This design was run with a modified .lib file in place of the original IHP SG13G2 PDK's. Gate delays, capacitances and power were changed (see the excerpt below), so these are not the results of the original IHP SG13G2. The PDK's .lef, .gds and wire RC files are unchanged.

`src/rtl/cpu_pkg.sv`:
```
// rtl/cpu_pkg.sv - shared fetch-stage types and constants
package cpu_pkg;
    localparam int          WORD_W           = 16;
    localparam logic [15:0] RESET_PC_DEFAULT = 16'h0000;

    typedef enum logic [1:0] {
        IDLE = 2'd0,
        REQ  = 2'd1,
        HOLD = 2'd2
    } fetch_state_t;
endpackage

```
`src/rtl/ifetch_buf.sv`:
```
// rtl/ifetch_buf.sv - one-entry prefetch buffer holding a fetched word and its address
module ifetch_buf #(
    parameter int WORD_W = cpu_pkg::WORD_W
) (
    input  logic              clk,
    input  logic              reset,
    input  logic              i_flush,
    input  logic              i_push,
    input  logic              i_pop,
    input  logic [WORD_W-1:0] i_data,
    input  logic [WORD_W-1:0] i_pc,
    output logic              o_valid,
    output logic [WORD_W-1:0] o_data,
    output logic [WORD_W-1:0] o_pc
);
    logic              r_valid;
    logic [WORD_W-1:0] r_data;
    logic [WORD_W-1:0] r_pc;

    always_ff @(posedge clk or posedge reset) begin
        if (reset) begin
            r_valid <= 1'b0;
            r_data  <= '0;
            r_pc    <= '0;
        end else if (i_flush) begin
            r_valid <= 1'b0;
        end else if (i_push) begin
            r_valid <= 1'b1;
            r_data  <= i_data;
            r_pc    <= i_pc;
        end else if (i_pop) begin
            r_valid <= 1'b0;
        end
    end

    assign o_valid = r_valid;
    assign o_data  = r_data;
    assign o_pc    = r_pc;
endmodule

```
`src/rtl/instr_fetch.sv`:
```
// rtl/instr_fetch.sv - instruction fetch stage; IFETCH_PREFETCH_EN adds a one-entry prefetch buffer
module instr_fetch
    import cpu_pkg::*;
#(
    parameter logic [15:0] RESET_PC = cpu_pkg::RESET_PC_DEFAULT,
    parameter int          WORD_W   = cpu_pkg::WORD_W
) (
    input  logic              clk,
    input  logic              reset,
    output logic              mem_req,
    output logic [WORD_W-1:0] mem_addr,
    input  logic              mem_ack,
    input  logic [WORD_W-1:0] mem_rdata,
    output logic [WORD_W-1:0] INSTR,
    output logic              instr_valid,
    input  logic              instr_ready,
    output logic [WORD_W-1:0] instr_pc,
    input  logic              branch_en,
    input  logic [WORD_W-1:0] branch_target
);
    fetch_state_t      r_state;
    fetch_state_t      w_next_state;
    logic [WORD_W-1:0] r_pc;
    logic [WORD_W-1:0] r_instr;
    logic [WORD_W-1:0] r_instr_pc;
    logic              r_instr_valid;
    logic              r_discard;
    logic              w_ack;
    logic              w_take;
    logic              w_consume;
    logic              w_load_ack;
    logic              w_buf_valid;
    logic [WORD_W-1:0] w_buf_data;
    logic [WORD_W-1:0] w_buf_pc;

    // An ack only counts against a request we are driving; a branch or a pending discard kills its data.
    assign w_ack      = mem_req & mem_ack;
    assign w_take     = w_ack & ~r_discard & ~branch_en;
    assign w_consume  = r_instr_valid & instr_ready;
    assign w_load_ack = w_take & (~r_instr_valid | w_consume);

`ifdef IFETCH_PREFETCH_EN
    ifetch_buf #(.WORD_W(WORD_W)) u_buf (
        .clk     (clk),
        .reset   (reset),
        .i_flush (branch_en),
        .i_push  (w_take & ~w_load_ack),
        .i_pop   (w_consume & ~w_load_ack & ~branch_en),
        .i_data  (mem_rdata),
        .i_pc    (r_pc),
        .o_valid (w_buf_valid),
        .o_data  (w_buf_data),
        .o_pc    (w_buf_pc)
    );

    assign mem_req = (r_state == REQ) | ((r_state == HOLD) & ~w_buf_valid);
`else
    assign w_buf_valid = 1'b0;
    assign w_buf_data  = '0;
    assign w_buf_pc    = '0;

    assign mem_req = (r_state == REQ);
`endif

    always_ff @(posedge clk or posedge reset) begin
        if (reset) begin
            r_state <= IDLE;
        end else begin
            r_state <= w_next_state;
        end
    end

    always_comb begin
        w_next_state = r_state;
        case (r_state)
            IDLE:    w_next_state = REQ;
            REQ:     if (w_take) w_next_state = HOLD;
            HOLD:    if (w_consume & ~w_take & ~w_buf_valid) w_next_state = REQ;
            default: w_next_state = IDLE;
        endcase
        if (branch_en) begin
            w_next_state = REQ;
        end
    end

    always_ff @(posedge clk or posedge reset) begin
        if (reset) begin
            r_pc          <= RESET_PC;
            r_instr       <= '0;
            r_instr_pc    <= '0;
            r_instr_valid <= 1'b0;
            r_discard     <= 1'b0;
        end else if (branch_en) begin
            // A request still in flight will be acked later with stale data; remember to drop it.
            r_pc          <= branch_target;
            r_discard     <= mem_req & ~mem_ack;
            r_instr_valid <= 1'b0;
        end else begin
            if (w_take) begin
                r_pc <= r_pc + WORD_W'(1);
            end
            if (w_ack) begin
                r_discard <= 1'b0;
            end
            if (w_load_ack) begin
                r_instr       <= mem_rdata;
                r_instr_pc    <= r_pc;
                r_instr_valid <= 1'b1;
            end else if (w_consume & w_buf_valid) begin
                r_instr    <= w_buf_data;
                r_instr_pc <= w_buf_pc;
            end else if (w_consume) begin
                r_instr_valid <= 1'b0;
            end
        end
    end

    assign mem_addr    = r_pc;
    assign INSTR       = r_instr;
    assign instr_pc    = r_instr_pc;
    assign instr_valid = r_instr_valid;
endmodule

```
`config.mk`:
```
export PLATFORM = ihp-sg13g2
export DESIGN_NAME = instr_fetch
export DESIGN_NICKNAME = d
export VERILOG_FILES = /design/src/rtl/cpu_pkg.sv /design/src/rtl/ifetch_buf.sv /design/src/rtl/instr_fetch.sv
export SDC_FILE = /design/constraint.sdc
export NUM_CORES = 1
export LEC_CHECK = 0
export BUFFER_PORTS_ARGS = -buffer_cell sg13g2_buf_2
export CORE_ASPECT_RATIO = 2
export CORE_UTILIZATION = 30
export DETAILED_ROUTE_END_ITERATION = 10
export GPL_TIMING_DRIVEN = 1
export HOLD_SLACK_MARGIN = 0.08
export LIB_FILES = /design/modified/sg13g2_stdcell_typ_1p20V_25C.lib
export PLACE_DENSITY_LB_ADDON = 0.12
export RECOVER_POWER = 25
export SKIP_LAST_GASP = 1
export SYNTH_ARGS = -nofsm -noshare
export SYNTH_HDL_FRONTEND = slang
export SYNTH_SLANG_ARGS = --single-unit
```
`constraint.sdc`:
```
create_clock -name clk -period 1.3 [get_ports clk]
set_input_delay 0.195 -clock clk [delete_from_list [all_inputs] [get_ports clk]]
set_output_delay 0.195 -clock clk [all_outputs]
set_load 0.1 [all_outputs]
```
`ihp-sg13g2_excerpts/config.mk`:
```
# Some lines of ihp-sg13g2/config.mk
# A value set with ?= is a default, which the design's own settings replace.
export DONT_USE_CELLS += \
sg13g2_lgcp_1 \
sg13g2_sighold \
sg13g2_slgcp_1 \
sg13g2_dfrbp_2
export IO_PLACER_V ?= Metal2
export IO_PLACER_H ?= Metal3
export CORE_MARGIN ?= 17.5
export PLACE_DENSITY ?= 0.65
export MIN_ROUTING_LAYER    ?= Metal2
export MAX_ROUTING_LAYER    ?= Metal5
```
`ihp-sg13g2_excerpts/tech.lef`:
```
# Some lines of ihp-sg13g2/lef/sg13g2_tech.lef
LAYER Metal2
  TYPE ROUTING ;
  DIRECTION VERTICAL ;
  PITCH 0.48 ;
  WIDTH 0.20 ;
END Metal2
LAYER Metal3
  TYPE ROUTING ;
  DIRECTION HORIZONTAL ;
  PITCH 0.42 ;
  WIDTH 0.20 ;
END Metal3
LAYER Metal4
  TYPE ROUTING ;
  DIRECTION VERTICAL ;
  PITCH 0.48 ;
  WIDTH 0.20 ;
END Metal4
LAYER Metal5
  TYPE ROUTING ;
  DIRECTION HORIZONTAL ;
  PITCH 0.42 ;
  WIDTH 0.20 ;
END Metal5
# Some lines of ihp-sg13g2/lef/sg13g2_stdcell.lef
SITE CoreSite
  CLASS CORE ;
  SIZE 0.48 BY 3.78 ;
END CoreSite
```
`ihp-sg13g2_excerpts/setRC.tcl`:
```
# Some lines of ihp-sg13g2/setRC.tcl
# Resistance in kohm and capacitance in pF, per um of wire. Final timing uses extracted values instead.
set_layer_rc -layer Metal2 -resistance 2.53519E-03 -capacitance 1.69121E-04
set_layer_rc -layer Metal3 -resistance 1.54329E-03 -capacitance 1.82832E-04
set_layer_rc -layer Metal4 -resistance 6.31424E-04 -capacitance 1.66454E-04
set_layer_rc -layer Metal5 -resistance 6.84051E-04 -capacitance 8.57431E-05
set_wire_rc -signal -resistance 2.07259E-03 -capacitance 1.73072E-04
set_wire_rc -clock -resistance 2.48603E-03 -capacitance 1.44812E-04
```
`ihp-sg13g2_excerpts/modified/cells.lib`:
```
/* Modified .lib (not the original IHP SG13G2 values) */
/* An excerpt, not the whole library; the values are the modified ones that the flow read. It holds,
   for a selection of cell families, the type with the most instances after synthesis (run 1). It
   also covers part of the worst setup path after layout (run 1). Some of that path's arcs have
   their delay table, with only the index points near the path's slews and loads. Where several
   tables fit an arc's edges, the slowest sets its delay; tables that set no delay on this path are
   left out. The other tables are samples, cut to their first index points. Everything else is left
   out. */
/* /design/modified/sg13g2_stdcell_typ_1p20V_25C.lib (modified) */
library (sg13g2_stdcell_typ_1p20V_25C) {
  delay_model : table_lookup;
  capacitive_load_unit (1,pf);
  leakage_power_unit : "1pW";
  time_unit : "1ns";
  voltage_unit : "1V";
  input_threshold_pct_fall : 50;
  input_threshold_pct_rise : 50;
  nom_voltage : 1.2;
  output_threshold_pct_fall : 50;
  output_threshold_pct_rise : 50;
  slew_lower_threshold_pct_fall : 20;
  slew_lower_threshold_pct_rise : 20;
  slew_upper_threshold_pct_fall : 80;
  slew_upper_threshold_pct_rise : 80;
  power_lut_template (POWER_7x7ds1) {
    variable_1 : input_transition_time;
    variable_2 : total_output_net_capacitance;
  }
  lu_table_template (TIMING_DELAY_7x7ds1) {
    variable_1 : input_net_transition;
    variable_2 : total_output_net_capacitance;
  }
  power_lut_template (passive_POWER_7x1ds1) {
    variable_1 : input_transition_time;
  }
  cell (sg13g2_a22oi_1) {
    area : 10.8486;
    cell_leakage_power : 81.9304;
    pin (Y) {
      direction : "output";
      function : "!((A1*A2)+(B1*B2))";
      timing () {
        related_pin : "A1";
        timing_sense : negative_unate;
        timing_type : combinational;
        cell_rise (TIMING_DELAY_7x7ds1) {
          index_1 ("0.0186, 0.0966, 0.174");
          index_2 ("0.001, 0.0234");
          values ( \
            "0.0535345, 0.183694", \
            "0.0812077, 0.216667", \
            "0.097664, 0.244113" \
          );
        }
      }
    }
    pin (A1) {
      direction : "input";
      capacitance : 0.00406573;
    }
    pin (A2) {
      direction : "input";
      capacitance : 0.00405535;
    }
    pin (B1) {
      direction : "input";
      capacitance : 0.00397961;
    }
    pin (B2) {
      direction : "input";
      capacitance : 0.00395016;
    }
  }
  cell (sg13g2_and4_1) {
    area : 14.5152;
    cell_leakage_power : 136.718;
    pin (X) {
      direction : "output";
      function : "(A*B*C*D)";
      timing () {
        related_pin : "A";
        timing_sense : positive_unate;
        timing_type : combinational;
        cell_rise (TIMING_DELAY_7x7ds1) {
          index_1 ("0.0186, 0.0966, 0.174");
          index_2 ("0.001, 0.0234");
          values ( \
            "0.124023, 0.214348", \
            "0.156807, 0.24788", \
            "0.183583, 0.275656" \
          );
        }
      }
    }
    pin (A) {
      direction : "input";
      capacitance : 0.00234607;
    }
    pin (B) {
      direction : "input";
      capacitance : 0.00247083;
    }
    pin (C) {
      direction : "input";
      capacitance : 0.00246628;
    }
    pin (D) {
      direction : "input";
      capacitance : 0.00247416;
    }
  }
  cell (sg13g2_buf_1) {
    area : 7.2576;
    cell_leakage_power : 99.2853;
    pin (X) {
      direction : "output";
      function : "A";
    }
    pin (A) {
      direction : "input";
      capacitance : 0.00276134;
    }
  }
  cell (sg13g2_buf_2) {
    area : 9.072;
    pin (X) {
      direction : "output";
      function : "A";
      timing () {
        related_pin : "A";
        timing_sense : positive_unate;
        timing_type : combinational;
        cell_rise (TIMING_DELAY_7x7ds1) {
          index_1 ("0.0186, 0.0966");
          index_2 ("0.001, 0.0468");
          values ( \
            "0.0487794, 0.109796", \
            "0.0813523, 0.143309" \
          );
        }
      }
    }
    pin (A) {
      direction : "input";
      capacitance : 0.0031955;
    }
  }
  cell (sg13g2_buf_8) {
    area : 23.5872;
    pin (X) {
      direction : "output";
      function : "A";
      timing () {
        related_pin : "A";
        timing_sense : positive_unate;
        timing_type : combinational;
        cell_rise (TIMING_DELAY_7x7ds1) {
          index_1 ("0.0966, 0.174");
          index_2 ("0.001, 0.1872");
          values ( \
            "0.0815003, 0.145895", \
            "0.1029, 0.169003" \
          );
        }
      }
    }
    pin (A) {
      direction : "input";
      capacitance : 0.0104503;
    }
  }
  cell (sg13g2_dfrbpq_1) {
    area : 48.9888;
    cell_leakage_power : 306.31;
    pin (Q) {
      direction : "output";
      function : "IQ";
      timing () {
        related_pin : "CLK";
        timing_sense : non_unate;
        timing_type : rising_edge;
        cell_rise (TIMING_DELAY_7x7ds1) {
          index_1 ("0.0186, 0.0966");
          index_2 ("0.001, 0.0234");
          values ( \
            "0.0922241, 0.130718", \
            "0.114391, 0.153224" \
          );
        }
      }
    }
    pin (CLK) {
      direction : "input";
      capacitance : 0.00357289;
      internal_power () {
        rise_power (passive_POWER_7x1ds1) {
          index_1 ("0.0186, 0.0966");
          values ( \
            "0.0108259, 0.0104473" \
          );
        }
      }
    }
    pin (D) {
      direction : "input";
      capacitance : 0.00183131;
    }
    pin (RESET_B) {
      direction : "input";
      capacitance : 0.00656179;
    }
    ff (IQ,IQN) {
      clear : "RESET_B'";
      clocked_on : "CLK";
      next_state : "D";
    }
  }
  cell (sg13g2_inv_1) {
    area : 5.4432;
    cell_leakage_power : 59.853;
    pin (Y) {
      direction : "output";
      function : "!(A)";
      timing () {
        related_pin : "A";
        timing_sense : negative_unate;
        timing_type : combinational;
        cell_rise (TIMING_DELAY_7x7ds1) {
          index_1 ("0.0186, 0.0966, 0.174");
          index_2 ("0.001, 0.0234");
          values ( \
            "0.0141896, 0.0585789", \
            "0.027485, 0.0878915", \
            "0.0341269, 0.111111" \
          );
        }
      }
    }
    pin (A) {
      direction : "input";
      capacitance : 0.00338359;
    }
  }
  cell (sg13g2_mux2_1) {
    area : 18.144;
    cell_leakage_power : 130.56;
    pin (X) {
      direction : "output";
      function : "(!S*A0)+(S*A1)";
      internal_power () {
        related_pin : "S";
        rise_power (POWER_7x7ds1) {
          index_1 ("0.0186, 0.0966");
          index_2 ("0.001, 0.0234, 0.039");
          values ( \
            "0.00889523, 0.00926822, 0.00929517", \
            "0.00880572, 0.0091598, 0.00921703" \
          );
        }
      }
    }
    pin (A0) {
      direction : "input";
      capacitance : 0.00342008;
    }
    pin (A1) {
      direction : "input";
      capacitance : 0.00354807;
    }
    pin (S) {
      direction : "input";
      capacitance : 0.00621188;
    }
  }
  cell (sg13g2_mux2_2) {
    area : 19.9584;
    pin (X) {
      direction : "output";
      function : "(!S*A0)+(S*A1)";
      timing () {
        related_pin : "S";
        timing_sense : negative_unate;
        timing_type : combinational;
        when : "(A0 * !A1)";
        cell_fall (TIMING_DELAY_7x7ds1) {
          index_1 ("0.0186, 0.0966, 0.174, 0.3294");
          index_2 ("0.001, 0.0468, 0.078");
          values ( \
            "0.150362, 0.224241, 0.259995", \
            "0.181718, 0.255833, 0.291403", \
            "0.201747, 0.275679, 0.311406", \
            "0.23055, 0.304442, 0.339989" \
          );
        }
      }
    }
    pin (A0) {
      direction : "input";
      capacitance : 0.00340966;
    }
    pin (A1) {
      direction : "input";
      capacitance : 0.00353658;
    }
    pin (S) {
      direction : "input";
      capacitance : 0.00620188;
    }
  }
  cell (sg13g2_nand2_1) {
    area : 7.2576;
    cell_leakage_power : 59.3093;
    pin (Y) {
      direction : "output";
      function : "!(A*B)";
    }
    pin (A) {
      direction : "input";
      capacitance : 0.00294365;
    }
    pin (B) {
      direction : "input";
      capacitance : 0.00303768;
    }
  }
  cell (sg13g2_nand2_2) {
    area : 10.8864;
    pin (Y) {
      direction : "output";
      function : "!(A*B)";
      timing () {
        related_pin : "B";
        timing_sense : negative_unate;
        timing_type : combinational;
        cell_fall (TIMING_DELAY_7x7ds1) {
          index_1 ("0.0966, 0.174, 0.3294");
          index_2 ("0.001, 0.0468");
          values ( \
            "0.0487522, 0.14463", \
            "0.0601174, 0.171448", \
            "0.074322, 0.215476" \
          );
        }
      }
    }
    pin (A) {
      direction : "input";
      capacitance : 0.00570345;
    }
    pin (B) {
      direction : "input";
      capacitance : 0.00582739;
    }
  }
  cell (sg13g2_nor2_1) {
    area : 7.2576;
    cell_leakage_power : 69.6557;
    pin (Y) {
      direction : "output";
      function : "!(A+B)";
    }
    pin (A) {
      direction : "input";
      capacitance : 0.00392248;
    }
    pin (B) {
      direction : "input";
      capacitance : 0.00376559;
    }
  }
  cell (sg13g2_nor2b_1) {
    area : 9.072;
    pin (Y) {
      direction : "output";
      function : "!(A+!B_N)";
      timing () {
        related_pin : "B_N";
        timing_sense : positive_unate;
        timing_type : combinational;
        cell_rise (TIMING_DELAY_7x7ds1) {
          index_1 ("0.0186, 0.0966");
          index_2 ("0.0234, 0.039, 0.0648");
          values ( \
            "0.223519, 0.322293, 0.485498", \
            "0.260684, 0.359762, 0.523131" \
          );
        }
      }
    }
    pin (A) {
      direction : "input";
      capacitance : 0.00377129;
    }
    pin (B_N) {
      direction : "input";
      capacitance : 0.00292305;
    }
  }
  cell (sg13g2_o21ai_1) {
    area : 9.072;
    cell_leakage_power : 107.644;
    pin (Y) {
      direction : "output";
      function : "!((A1+A2)*B1)";
      timing () {
        related_pin : "A1";
        timing_sense : negative_unate;
        timing_type : combinational;
        cell_rise (TIMING_DELAY_7x7ds1) {
          index_1 ("0.0186, 0.0966, 0.174");
          index_2 ("0.001, 0.0234");
          values ( \
            "0.0554784, 0.18561", \
            "0.0791391, 0.212507", \
            "0.0945237, 0.235525" \
          );
        }
      }
    }
    pin (A1) {
      direction : "input";
      capacitance : 0.00431558;
    }
    pin (A2) {
      direction : "input";
      capacitance : 0.00427597;
    }
    pin (B1) {
      direction : "input";
      capacitance : 0.00410833;
    }
  }
  cell (sg13g2_or2_1) {
    area : 9.072;
    cell_leakage_power : 56.2985;
    pin (X) {
      direction : "output";
      function : "(A+B)";
      timing () {
        related_pin : "A";
        timing_sense : positive_unate;
        timing_type : combinational;
        cell_rise (TIMING_DELAY_7x7ds1) {
          index_1 ("0.0186, 0.0966");
          index_2 ("0.001, 0.0234");
          values ( \
            "0.038893, 0.0844153", \
            "0.064536, 0.110419" \
          );
        }
      }
    }
    pin (A) {
      direction : "input";
      capacitance : 0.00340687;
    }
    pin (B) {
      direction : "input";
      capacitance : 0.00317003;
    }
  }
  cell (sg13g2_xor2_1) {
    area : 14.5152;
    cell_leakage_power : 92.4085;
    pin (X) {
      direction : "output";
      function : "(A^B)";
      timing () {
        related_pin : "A";
        timing_sense : non_unate;
        timing_type : combinational;
        cell_rise (TIMING_DELAY_7x7ds1) {
          index_1 ("0.0186, 0.0966, 0.174");
          index_2 ("0.001, 0.0234");
          values ( \
            "0.038172, 0.123934", \
            "0.0567707, 0.145449", \
            "0.0681525, 0.16356" \
          );
        }
      }
      internal_power () {
        related_pin : "B";
        rise_power (POWER_7x7ds1) {
          index_1 ("0.0186, 0.0966, 0.174");
          index_2 ("0.001, 0.0234, 0.039");
          values ( \
            "0.00460136, 0.00433023, 0.00419007", \
            "0.00415011, 0.00411417, 0.0040236", \
            "0.00404933, 0.00406304, 0.00399658" \
          );
        }
      }
    }
    pin (A) {
      direction : "input";
      capacitance : 0.00637725;
    }
    pin (B) {
      direction : "input";
      capacitance : 0.00570053;
    }
  }
}
```
The following results are with the modified .lib, not the original.
# Cells and area after synthesis (run 1), for the excerpt's cell types
[synth_cells_by_type]
columns = ["lib_cell", "count", "area_um2"]
rows = [
  ["dfrbpq_1", 52, 2547.4],
  ["mux2_1", 32, 580.6],
  ["nand2_1", 21, 152.4],
  ["o21ai_1", 14, 127.0],
  ["xor2_1", 11, 159.7],
  ["nor2_1", 5, 36.3],
  ["buf_1", 4, 29.0],
  ["buf_8", 3, 70.8],
  ["mux2_2", 3, 59.9],
  ["and4_1", 3, 43.5],
  ["buf_2", 2, 18.1],
  ["or2_1", 2, 18.1],
  ["nand2_2", 1, 10.9],
  ["a22oi_1", 1, 10.8],
  ["nor2b_1", 1, 9.1],
  ["inv_1", 1, 5.4],
  ["other types (9)", 22, 257.6],
  ["total", 178, 4136.8],
]

# Cell delays on the worst setup path of the routed design (run 1)
# Loads are pin plus wire capacitance. Wire resistance can move a delay away from a plain table lookup.
[layout_path_start]
path_kind = "input -> register"
port_arrival_ns = 0.1950
[layout_arcs]
columns = ["lib_cell", "arc", "edge_in_out", "wire_delay_in_ns", "input_slew_ns", "fanout", "load_cap_pF", "arc_delay_ns"]
rows = [
  ["buf_2", "A->X", "rise->rise", 0.0000, 0.0001, 2, 0.0078, 0.0501],
  ["nor2b_1", "B_N->Y", "rise->rise", 0.0000, 0.0231, 5, 0.0257, 0.2397],
  ["nand2_2", "B->Y", "rise->fall", 0.0004, 0.2448, 2, 0.0133, 0.1000],
  ["nor3_2", "B->Y", "fall->rise", 0.0001, 0.0631, 2, 0.0161, 0.1615],
  ["buf_8", "A->X", "rise->rise", 0.0001, 0.1485, 8, 0.0556, 0.1143],
  ["buf_1", "A->X", "rise->rise", 0.0008, 0.0386, 5, 0.0364, 0.1394],
  ["mux2_2", "S->X", "rise->fall", 0.0002, 0.1337, 1, 0.0022, 0.1932],
]
[layout_path_end]
arrival_ns = 1.1950
required_ns = 1.3919
slack_ns = 0.1969

The following results are with the modified .lib, not the original.
==> PnR_summary.wiki, run 1 <==
{| class="wikitable"
! Metric !! Value
|-
| Nets in the synthesized netlist || 215
|-
| Required time of the worst setup path || 1.39 ns
|-
| Wirelength per Cell || 30.0 µm
|-
| Setup violation total in the final timing report || 0
|-
| Final hold violation count || 0
|-
| Final hold slack || 0.163 ns
|-
| Ports || 87
|-
| Post-route standard cell area excluding fillers || 0.00525 mm²
|-
| Total power draw || 5.70 mW
|-
| Reg2reg end || instr_pc[15]
|-
| # Taps || 0
|-
| Total area of multi-input combinational cells || 0.00146 mm²
|-
| Cell type contributing the most total cell area after synthesis || sg13g2_dfrbpq_1
|-
| Vias || 1596
|-
| Area of the placeable core || 0.0134 mm²
|-
| CTS resizes || 0
|-
| Number of max-fanout violations in the final report || 0
|-
| Leftover overflow at the end of global routing || 0
|-
| Layout Utilization || 39.1%
|-
| Category of the worst setup path capture point || flop
|-
| Wire length on Metal3 || 3.86 mm
|-
| Relative contribution of the clock network to total power || 13.4%
|-
| Highest-count cells in the layout ignoring fill and taps || sg13g2_buf_2 (87), sg13g2_dfrbpq_1 (52), sg13g2_mux2_1 (32)
|-
| Switching fraction of total power || 41.6%
|-
| Number of clock sinks || 52
|-
| Initial antenna violation count || 0
|-
| Beginning of the worst hold path || branch_target[12]
|-
| Total net switching power || 2.37 mW
|-
| Sum of net half-perimeters after detailed placement || 7.19 mm
|-
| Leakage || 434 nW
|-
| Maximum count of clock buffers along a single path || 2
|-
| Level count of the clock H-tree || 3
|-
| Clock tree from TritonCTS || built
|-
| Post-synthesis to final-layout area growth || 26.9%
|-
| Remaining max-slew budget at the tightest pin || 90.1%
|-
| YS warnings || 1
|-
| Worst clock skew || 0.00407 ns
|-
| Synthesized cell area || 0.00414 mm²
|-
| Wire length of the first global-routing pass || 13.1 mm
|-
| Maximum clock rate || 907 MHz
|-
| FF-to-FF path depth || 6
|-
| Maximum resistive drop on vdd || 5270 µV
|-
| GPL Wtd Cong || 0.541
|-
| Count of different cell masters after synthesis || 25
|-
| Area after detailed placement || 0.00504 mm²
|-
| Num rows || 43
|-
| Overall die area || 0.0237 mm²
|-
| Post-detailed-route count of antenna-violating nets || 0
|-
| Unrepaired setup endpoints after global routing || false
|-
| Placement Setup Slack || 0.106 ns
|-
| Final period utilization || 84.9%
|-
| Die height || 201 µm
|-
| Hold buffer count at CTS || 0
|-
| Overall global routing resource usage || 5.35%
|-
| Path type of the worst min-delay path || input pin to flop
|-
| Antenna diodes || 0
|-
| Clock transition time at the flip-flop clock pins of the worst setup and hold paths || 0.03 ns
|-
| Final critical-path required period || 1.10 ns
|-
| Fraction of final layout cells with drive strength greater than 1 || 35.3%
|-
| Wire length after detailed routing || 8.84 mm
|-
| Endpoint arrival time on the critical path || 1.19 ns
|-
| Total routed wire length on the Metal2 layer || 4.97 mm
|-
| Number of fill cells in the layout || 858
|-
| Ranking of synthesized cells by area || sg13g2_dfrbpq_1 (62%), sg13g2_mux2_1 (14%), sg13g2_xor2_1 (3.9%)
|-
| Effective utilization at floorplan || 30.8%
|-
| Number of CTS-inserted buffers || 9
|-
| Highest fanout seen on the critical path || 8
|-
| Hold Path Cell Cnt || 3
|-
| Max-cap viol count || 0
|-
| Transition time of the tightest slew-check pin || 0.248 ns
|-
| Minimum setup slack among reg-to-reg paths || 0.21 ns
|-
| Clock Latency Late Sink || 0.16 ns
|-
| Post-layout nets || 330
|-
| Slew Limit Fails || 0
|-
| Worst setup path category || input pin to flop
|-
| Worst Hold Path EP || mem_addr[12]
|-
| Design internal power || 3.33 mW
|-
| Reg area || 0.00255 mm²
|-
| Mapped Cells || 178
|-
| Status || completed
|-
| Vias in the first global route || 1791
|-
| Kind of start point of the critical path || input pin
|-
| Number of iterations in the first detailed-routing pass || 3
|-
| Port buffer count || 86
|-
| Post-layout worst setup margin || 0.197 ns
|-
| Reg-to-reg critical path startpoint || r_state[0]
|-
| Number of register bits inferred by synthesis || 52
|-
| Chip width || 118 µm
|-
| Sequential fraction of the synthesis area || 61.6%
|-
| Share of total power in sequential cells || 49.7%
|-
| Power share of the combinational group || 36.9%
|-
| Clock root buffer || sg13g2_buf_8
|-
| Total power density per cell area || 1080 mW/mm²
|-
| Synth Area per Inst || 23.2 µm²
|-
| Portion of synthesized cell area occupied by the leading cell type || 61.6%
|-
| DRC viols || 0
|-
| Number of buffers inserted by post-CTS setup repair || 0
|-
| Drt via density || 5.41
|-
| Pin count of the biggest net entering global routing || 9
|-
| Number of violations reported at the end of detailed-routing iteration 0 || 64
|-
| Commonest non-fill, non-tap cell in the layout || sg13g2_buf_2
|-
| Routed Metal4 length || 6 µm
|}
[cell usage after synthesis (all sizes together)]
cell type and count:
nand3b 1, nand3 3, dfrbpq 52, nand2 22, and2 3, nand4 5, xnor2 5, nor2b 3
mux2 35, and4 3, o21ai 14, and3 1, nor2 5, xor2 11, a21oi 1, nor3 1
a22oi 1, or2 2, buf 9, inv 1
[sequential cells by signal (all words and copies together), names as in the netlist]
name         count
r_state          2
INSTR           16
instr_valid      1
mem_addr        16
instr_pc        16
r_discard        1
[layout make-up]
cell class,instances,area share (%)
sequential,52,48.5
clock buffer,9,4.04
clock inverter,4,0.415
multi-input combinational,116,27.9
inverter,1,0.104
timing repair buffer,113,19.1
[through the flow]
step	std cells	TNS [ns]
floorplan	178	-3.22
global placement	282	0
detailed placement	282	0
CTS	295	0
global route	295	0
finish	295	0
[cell families after synthesis]
family | Yosys count | share of synthesized area, %
multiplexers | 35 | 15.5
AND/OR/NAND/NOR | 49 | 10.8
buffers and inverters | 10 | 2.98
XOR/XNOR | 16 | 5.61
flip-flops | 52 | 61.6
AO/OA/AOI/OAI | 16 | 3.55
[worst max-delay path by stage]
stage,startpoint,to,slack (ns)
2_1_floorplan,r_state[0],instr_pc[12],-0.10
3_3_place_gp,mem_ack,instr_pc[15],0.13
3_5_place_dp,mem_ack,instr_pc[15],0.11
4_1_cts,r_state[0],instr_pc[15],0.19
5_1_grt,r_discard,instr_pc[15],0.11
6_report,mem_ack,instr_pc[15],0.20
[per-layer routing]
layer   up-vias  part of all wire (%)  global-route usage (%)
Metal5        -                     0                       0
Metal4        0                 0.068                       0
Metal3        4                    44                    7.88
Metal2      704                    56                    14.4
Metal1      888                     -                       -
[worst max-delay path: stages]
cell and delay (ns):
sg13g2_buf_2 0.05, sg13g2_nor2b_1 0.24, sg13g2_nand2_2 0.10, sg13g2_nor3_2 0.16, sg13g2_buf_8 0.11, sg13g2_buf_1 0.14
sg13g2_mux2_2 0.19
[power by group through the flow]
stage                     sequential, mW  clock [mW]  combinational, mW
final                               2.83       0.763               2.10
after global routing                2.87       0.855               2.18
after CTS                           2.84       0.782               2.13
after detailed placement            2.85           0               2.13
after global placement              2.86           0               2.13
after floorplan                     4.24           0              0.349
No activity file was read; power rests on OpenSTA's default activity.
==> run 2, diff against run 1 <==
==> constraint.sdc (replaced) <==
create_clock -name clk -period 1.05 [get_ports clk]
set_input_delay 0.1575 -clock clk [delete_from_list [all_inputs] [get_ports clk]]
set_output_delay 0.1575 -clock clk [all_outputs]
set_load 0.1 [all_outputs]
The following results are with the modified .lib, not the original.
==> run 2 against run 1 <==
  * Sequential cell count did not move
  * Wire length rose by 3.2%
  * Sequential power rose by 23%
  * Hold slack got worse by 0.032 ns
  * Register-to-register slack got worse by 0.15 ns
  * Utilization rose by 1.1 points
  * Final area rose by 2.7%
  * Final cell count rose by 3.7%
  * First-iteration DRC count rose by 45%
  * Global-route usage rose by 0.16 points
  * Sequential share of layout area fell by 1.3 points
  * Count of clock-buffer cells in the layout did not move
==> PnR_summary.wiki, run 2 (synthesized netlist as in run 1, its figures left out) <==
{| class="wikitable"
! Metric !! Value
|-
| Status || completed
|-
| Post-detailed-route count of antenna-violating nets || 0 (unchanged)
|-
| Chip width || 118 µm (unchanged)
|-
| Top cell family by delay on the critical path || simple AND/OR/NAND/NOR gates
|-
| Wirelength per Cell || 29.8 µm (-0.55%)
|-
| Sum of net half-perimeters after detailed placement || 7.55 mm (+5.0%)
|-
| Level count of the clock H-tree || 3 (unchanged)
|-
| Placement Setup Slack || -0.0224 ns (-0.128 ns)
|-
| GR Metal3 Demand/Resource || 8.06% (+0.18 points)
|-
| Overall die area || 0.0237 mm² (unchanged)
|-
| # Taps || 0 (unchanged)
|-
| Setup violation total in the final timing report || 0 (unchanged)
|-
| Worst clock skew || 0.00156 ns (-0.00251 ns)
|-
| Final period utilization || 94.6%
|-
| Area of the placeable core || 0.0134 mm² (unchanged)
|-
| Global routing Metal4 resource utilization || 0% (unchanged)
|-
| Slew Limit Fails || 0 (unchanged)
|-
| Port buffer count || 86 (unchanged)
|-
| Total net switching power || 2.93 mW (+24%)
|-
| Category of the worst setup path capture point || flop
|-
| Number of iterations in the first detailed-routing pass || 6 (+3)
|-
| Final hold slack || 0.131 ns (-0.0317 ns)
|-
| Drt via density || 5.45 (+0.69%)
|-
| Hold buffer count at CTS || 0 (unchanged)
|-
| Ports || 87 (unchanged)
|-
| Initial antenna violation count || 0 (unchanged)
|-
| Clock Latency Late Sink || 0.16 ns (about the same)
|-
| Power share of the combinational group || 37.4% (+0.5 points)
|-
| Relative contribution of the clock network to total power || 13.2% (-0.2 points)
|-
| Clock root buffer || sg13g2_buf_8
|-
| Number of CTS-inserted buffers || 9 (unchanged)
|-
| Share of total power in sequential cells || 49.4% (-0.3 points)
|-
| Post-layout nets || 341 (+3.3%)
|-
| Maximum resistive drop on vdd || 12300 µV (+130%)
|-
| Max-cap viol count || 0 (unchanged)
|-
| Maximum clock rate || 1010 MHz
|-
| Switching fraction of total power || 41.5% (-0.12 points)
|-
| Fraction of final layout cells with drive strength greater than 1 || 37.3% (+2.0 points)
|-
| GPL Wtd Cong || 0.531 (-1.9%)
|-
| Overall global routing resource usage || 5.50% (+0.16 points)
|-
| Total power draw || 7.06 mW (+24%)
|-
| Number of clock sinks || 52 (unchanged)
|-
| Commonest non-fill, non-tap cell in the layout || sg13g2_buf_2
|-
| Max incr delay on CP || 0.29 ns (+0.05 ns)
|-
| Wire length after detailed routing || 9.12 mm (+3.2%)
|-
| Layout Utilization || 40.2% (+1.1 points)
|-
| Num rows || 43 (unchanged)
|-
| List of cells traversed by the critical path || and4_1 > and4_2 > buf_1 > nand2_2 > xor2_1 > o21ai_1
|-
| Worst setup path category || flop to flop
|-
| Transition time of the tightest slew-check pin || 0.236 ns (-0.0115 ns)
|-
| WP buf/inv || 1 (-2)
|-
| Path type of the worst min-delay path || input pin to flop
|-
| Wire length of the first global-routing pass || 13.5 mm (+3.0%)
|-
| Vias || 1667 (+4.4%)
|-
| Number of fill cells in the layout || 849 (-1.0%)
|-
| Maximum count of clock buffers along a single path || 2 (unchanged)
|-
| Highest fanout seen on the critical path || 7 (-1)
|-
| Kind of start point of the critical path || flop
|-
| Required time of the worst setup path || 1.14 ns (-0.25 ns)
|-
| Cell type of the slowest stage on the worst timing path || sg13g2_and4_2
|-
| Final hold violation count || 0 (unchanged)
|-
| Clock tree from TritonCTS || built
|-
| Effective utilization at floorplan || 30.8% (unchanged)
|-
| Highest-utilization routing layer at the global route stage || Metal2
|-
| Total power density per cell area || 1310 mW/mm² (+21%)
|-
| Number of max-fanout violations in the final report || 0 (unchanged)
|-
| DRC viols || 0 (unchanged)
|-
| Die height || 201 µm (unchanged)
|-
| Endpoint arrival time on the critical path || 1.08 ns (-0.11 ns)
|-
| Clock transition time at the flip-flop clock pins of the worst setup and hold paths || 0.03 ns (about the same)
|-
| Leakage || 429 nW (-1.1%)
|-
| Post-synthesis to final-layout area growth || 30.4%
|-
| Final critical-path required period || 0.993 ns
|-
| Vias in the first global route || 1832 (+2.3%)
|-
| Antenna diodes || 0 (unchanged)
|-
| Unrepaired setup endpoints after global routing || true
|-
| Number of violations reported at the end of detailed-routing iteration 0 || 93 (+45%)
|-
| Leftover overflow at the end of global routing || 0 (unchanged)
|-
| Design internal power || 4.13 mW (+24%)
|-
| Remaining max-slew budget at the tightest pin || 90.6% (+0.46 points)
|-
| Highest-count cells in the layout ignoring fill and taps || sg13g2_buf_2 (87), sg13g2_dfrbpq_1 (52), sg13g2_mux2_1 (32), sg13g2_buf_1 (32), sg13g2_nand2_1 (17)
|-
| Post-layout worst setup margin || 0.0570 ns (-0.140 ns)
|-
| Pin count of the biggest net entering global routing || 9 (unchanged)
|-
| Routing usage on Metal2 || 14.8% (+0.49 points)
|}
[run 2: final timing paths]
path                                 to  slack (ns)  depth (start not counted)         startpoint
min reg2reg                    INSTR[7]        0.22                          1           INSTR[7]
min                        mem_addr[10]        0.13                          3  branch_target[10]
max                         mem_addr[8]        0.06                          6        mem_addr[6]
max reg2reg                 mem_addr[8]        0.06                          6        mem_addr[6]
max in group asynchronous  instr_pc[10]        0.32                          4              reset
min in group asynchronous   instr_pc[7]        0.25                          2              reset
[run 2: metrics by stage]
stage / cells / setup TNS [ns] / cell area [µm²]
after floorplan: 178 / -13.63 / 4170
after global placement: 291 / -0.124 / 5170
after detailed placement: 291 / -0.256 / 5170
after CTS: 304 / 0 / 5400
after global routing: 306 / -0.0669 / 5390
final: 306 / 0 / 5390
[run 2: what timing repair did]
action	4_1_cts	5_1_grt
gates resized for setup	0	1
setup endpoints to repair	0	28
setup buffers	0	2
[run 2: worst min-delay path, stage by stage]
cell and delay, ns:
sg13g2_buf_2 0.05, sg13g2_nand2_1 0.03, sg13g2_o21ai_1 0.03
[run 2: routing by layer]
metal,up-vias,share of wire [%],wire length (µm)
Metal1,917,-,-
Metal2,740,57,5180
Metal3,10,43,3880
Metal4,0,0.66,60
Metal5,-,0,0
[run 2: power by group through the flow]
| stage | sequential [mW] | combinational [mW] | clock (mW) |
|---|---|---|---|
| floorplan | 5.25 | 0.436 | 0 |
| global placement | 3.52 | 2.67 | 0 |
| detailed placement | 3.52 | 2.68 | 0 |
| CTS | 3.50 | 2.68 | 0.972 |
| global route | 3.53 | 2.74 | 1.04 |
| finish | 3.49 | 2.64 | 0.931 |
[run 2: area by class of cell]
class                           instances  area (µm²)  area share (%)
Multi-Input combinational cell        116        1490            27.5
Clock inverter                          4        21.8           0.404
Sequential cell                        52        2550            47.2
Timing Repair Buffer                  124        1120            20.8
Clock buffer                            9         212            3.94
Inverter                                1        5.44           0.101
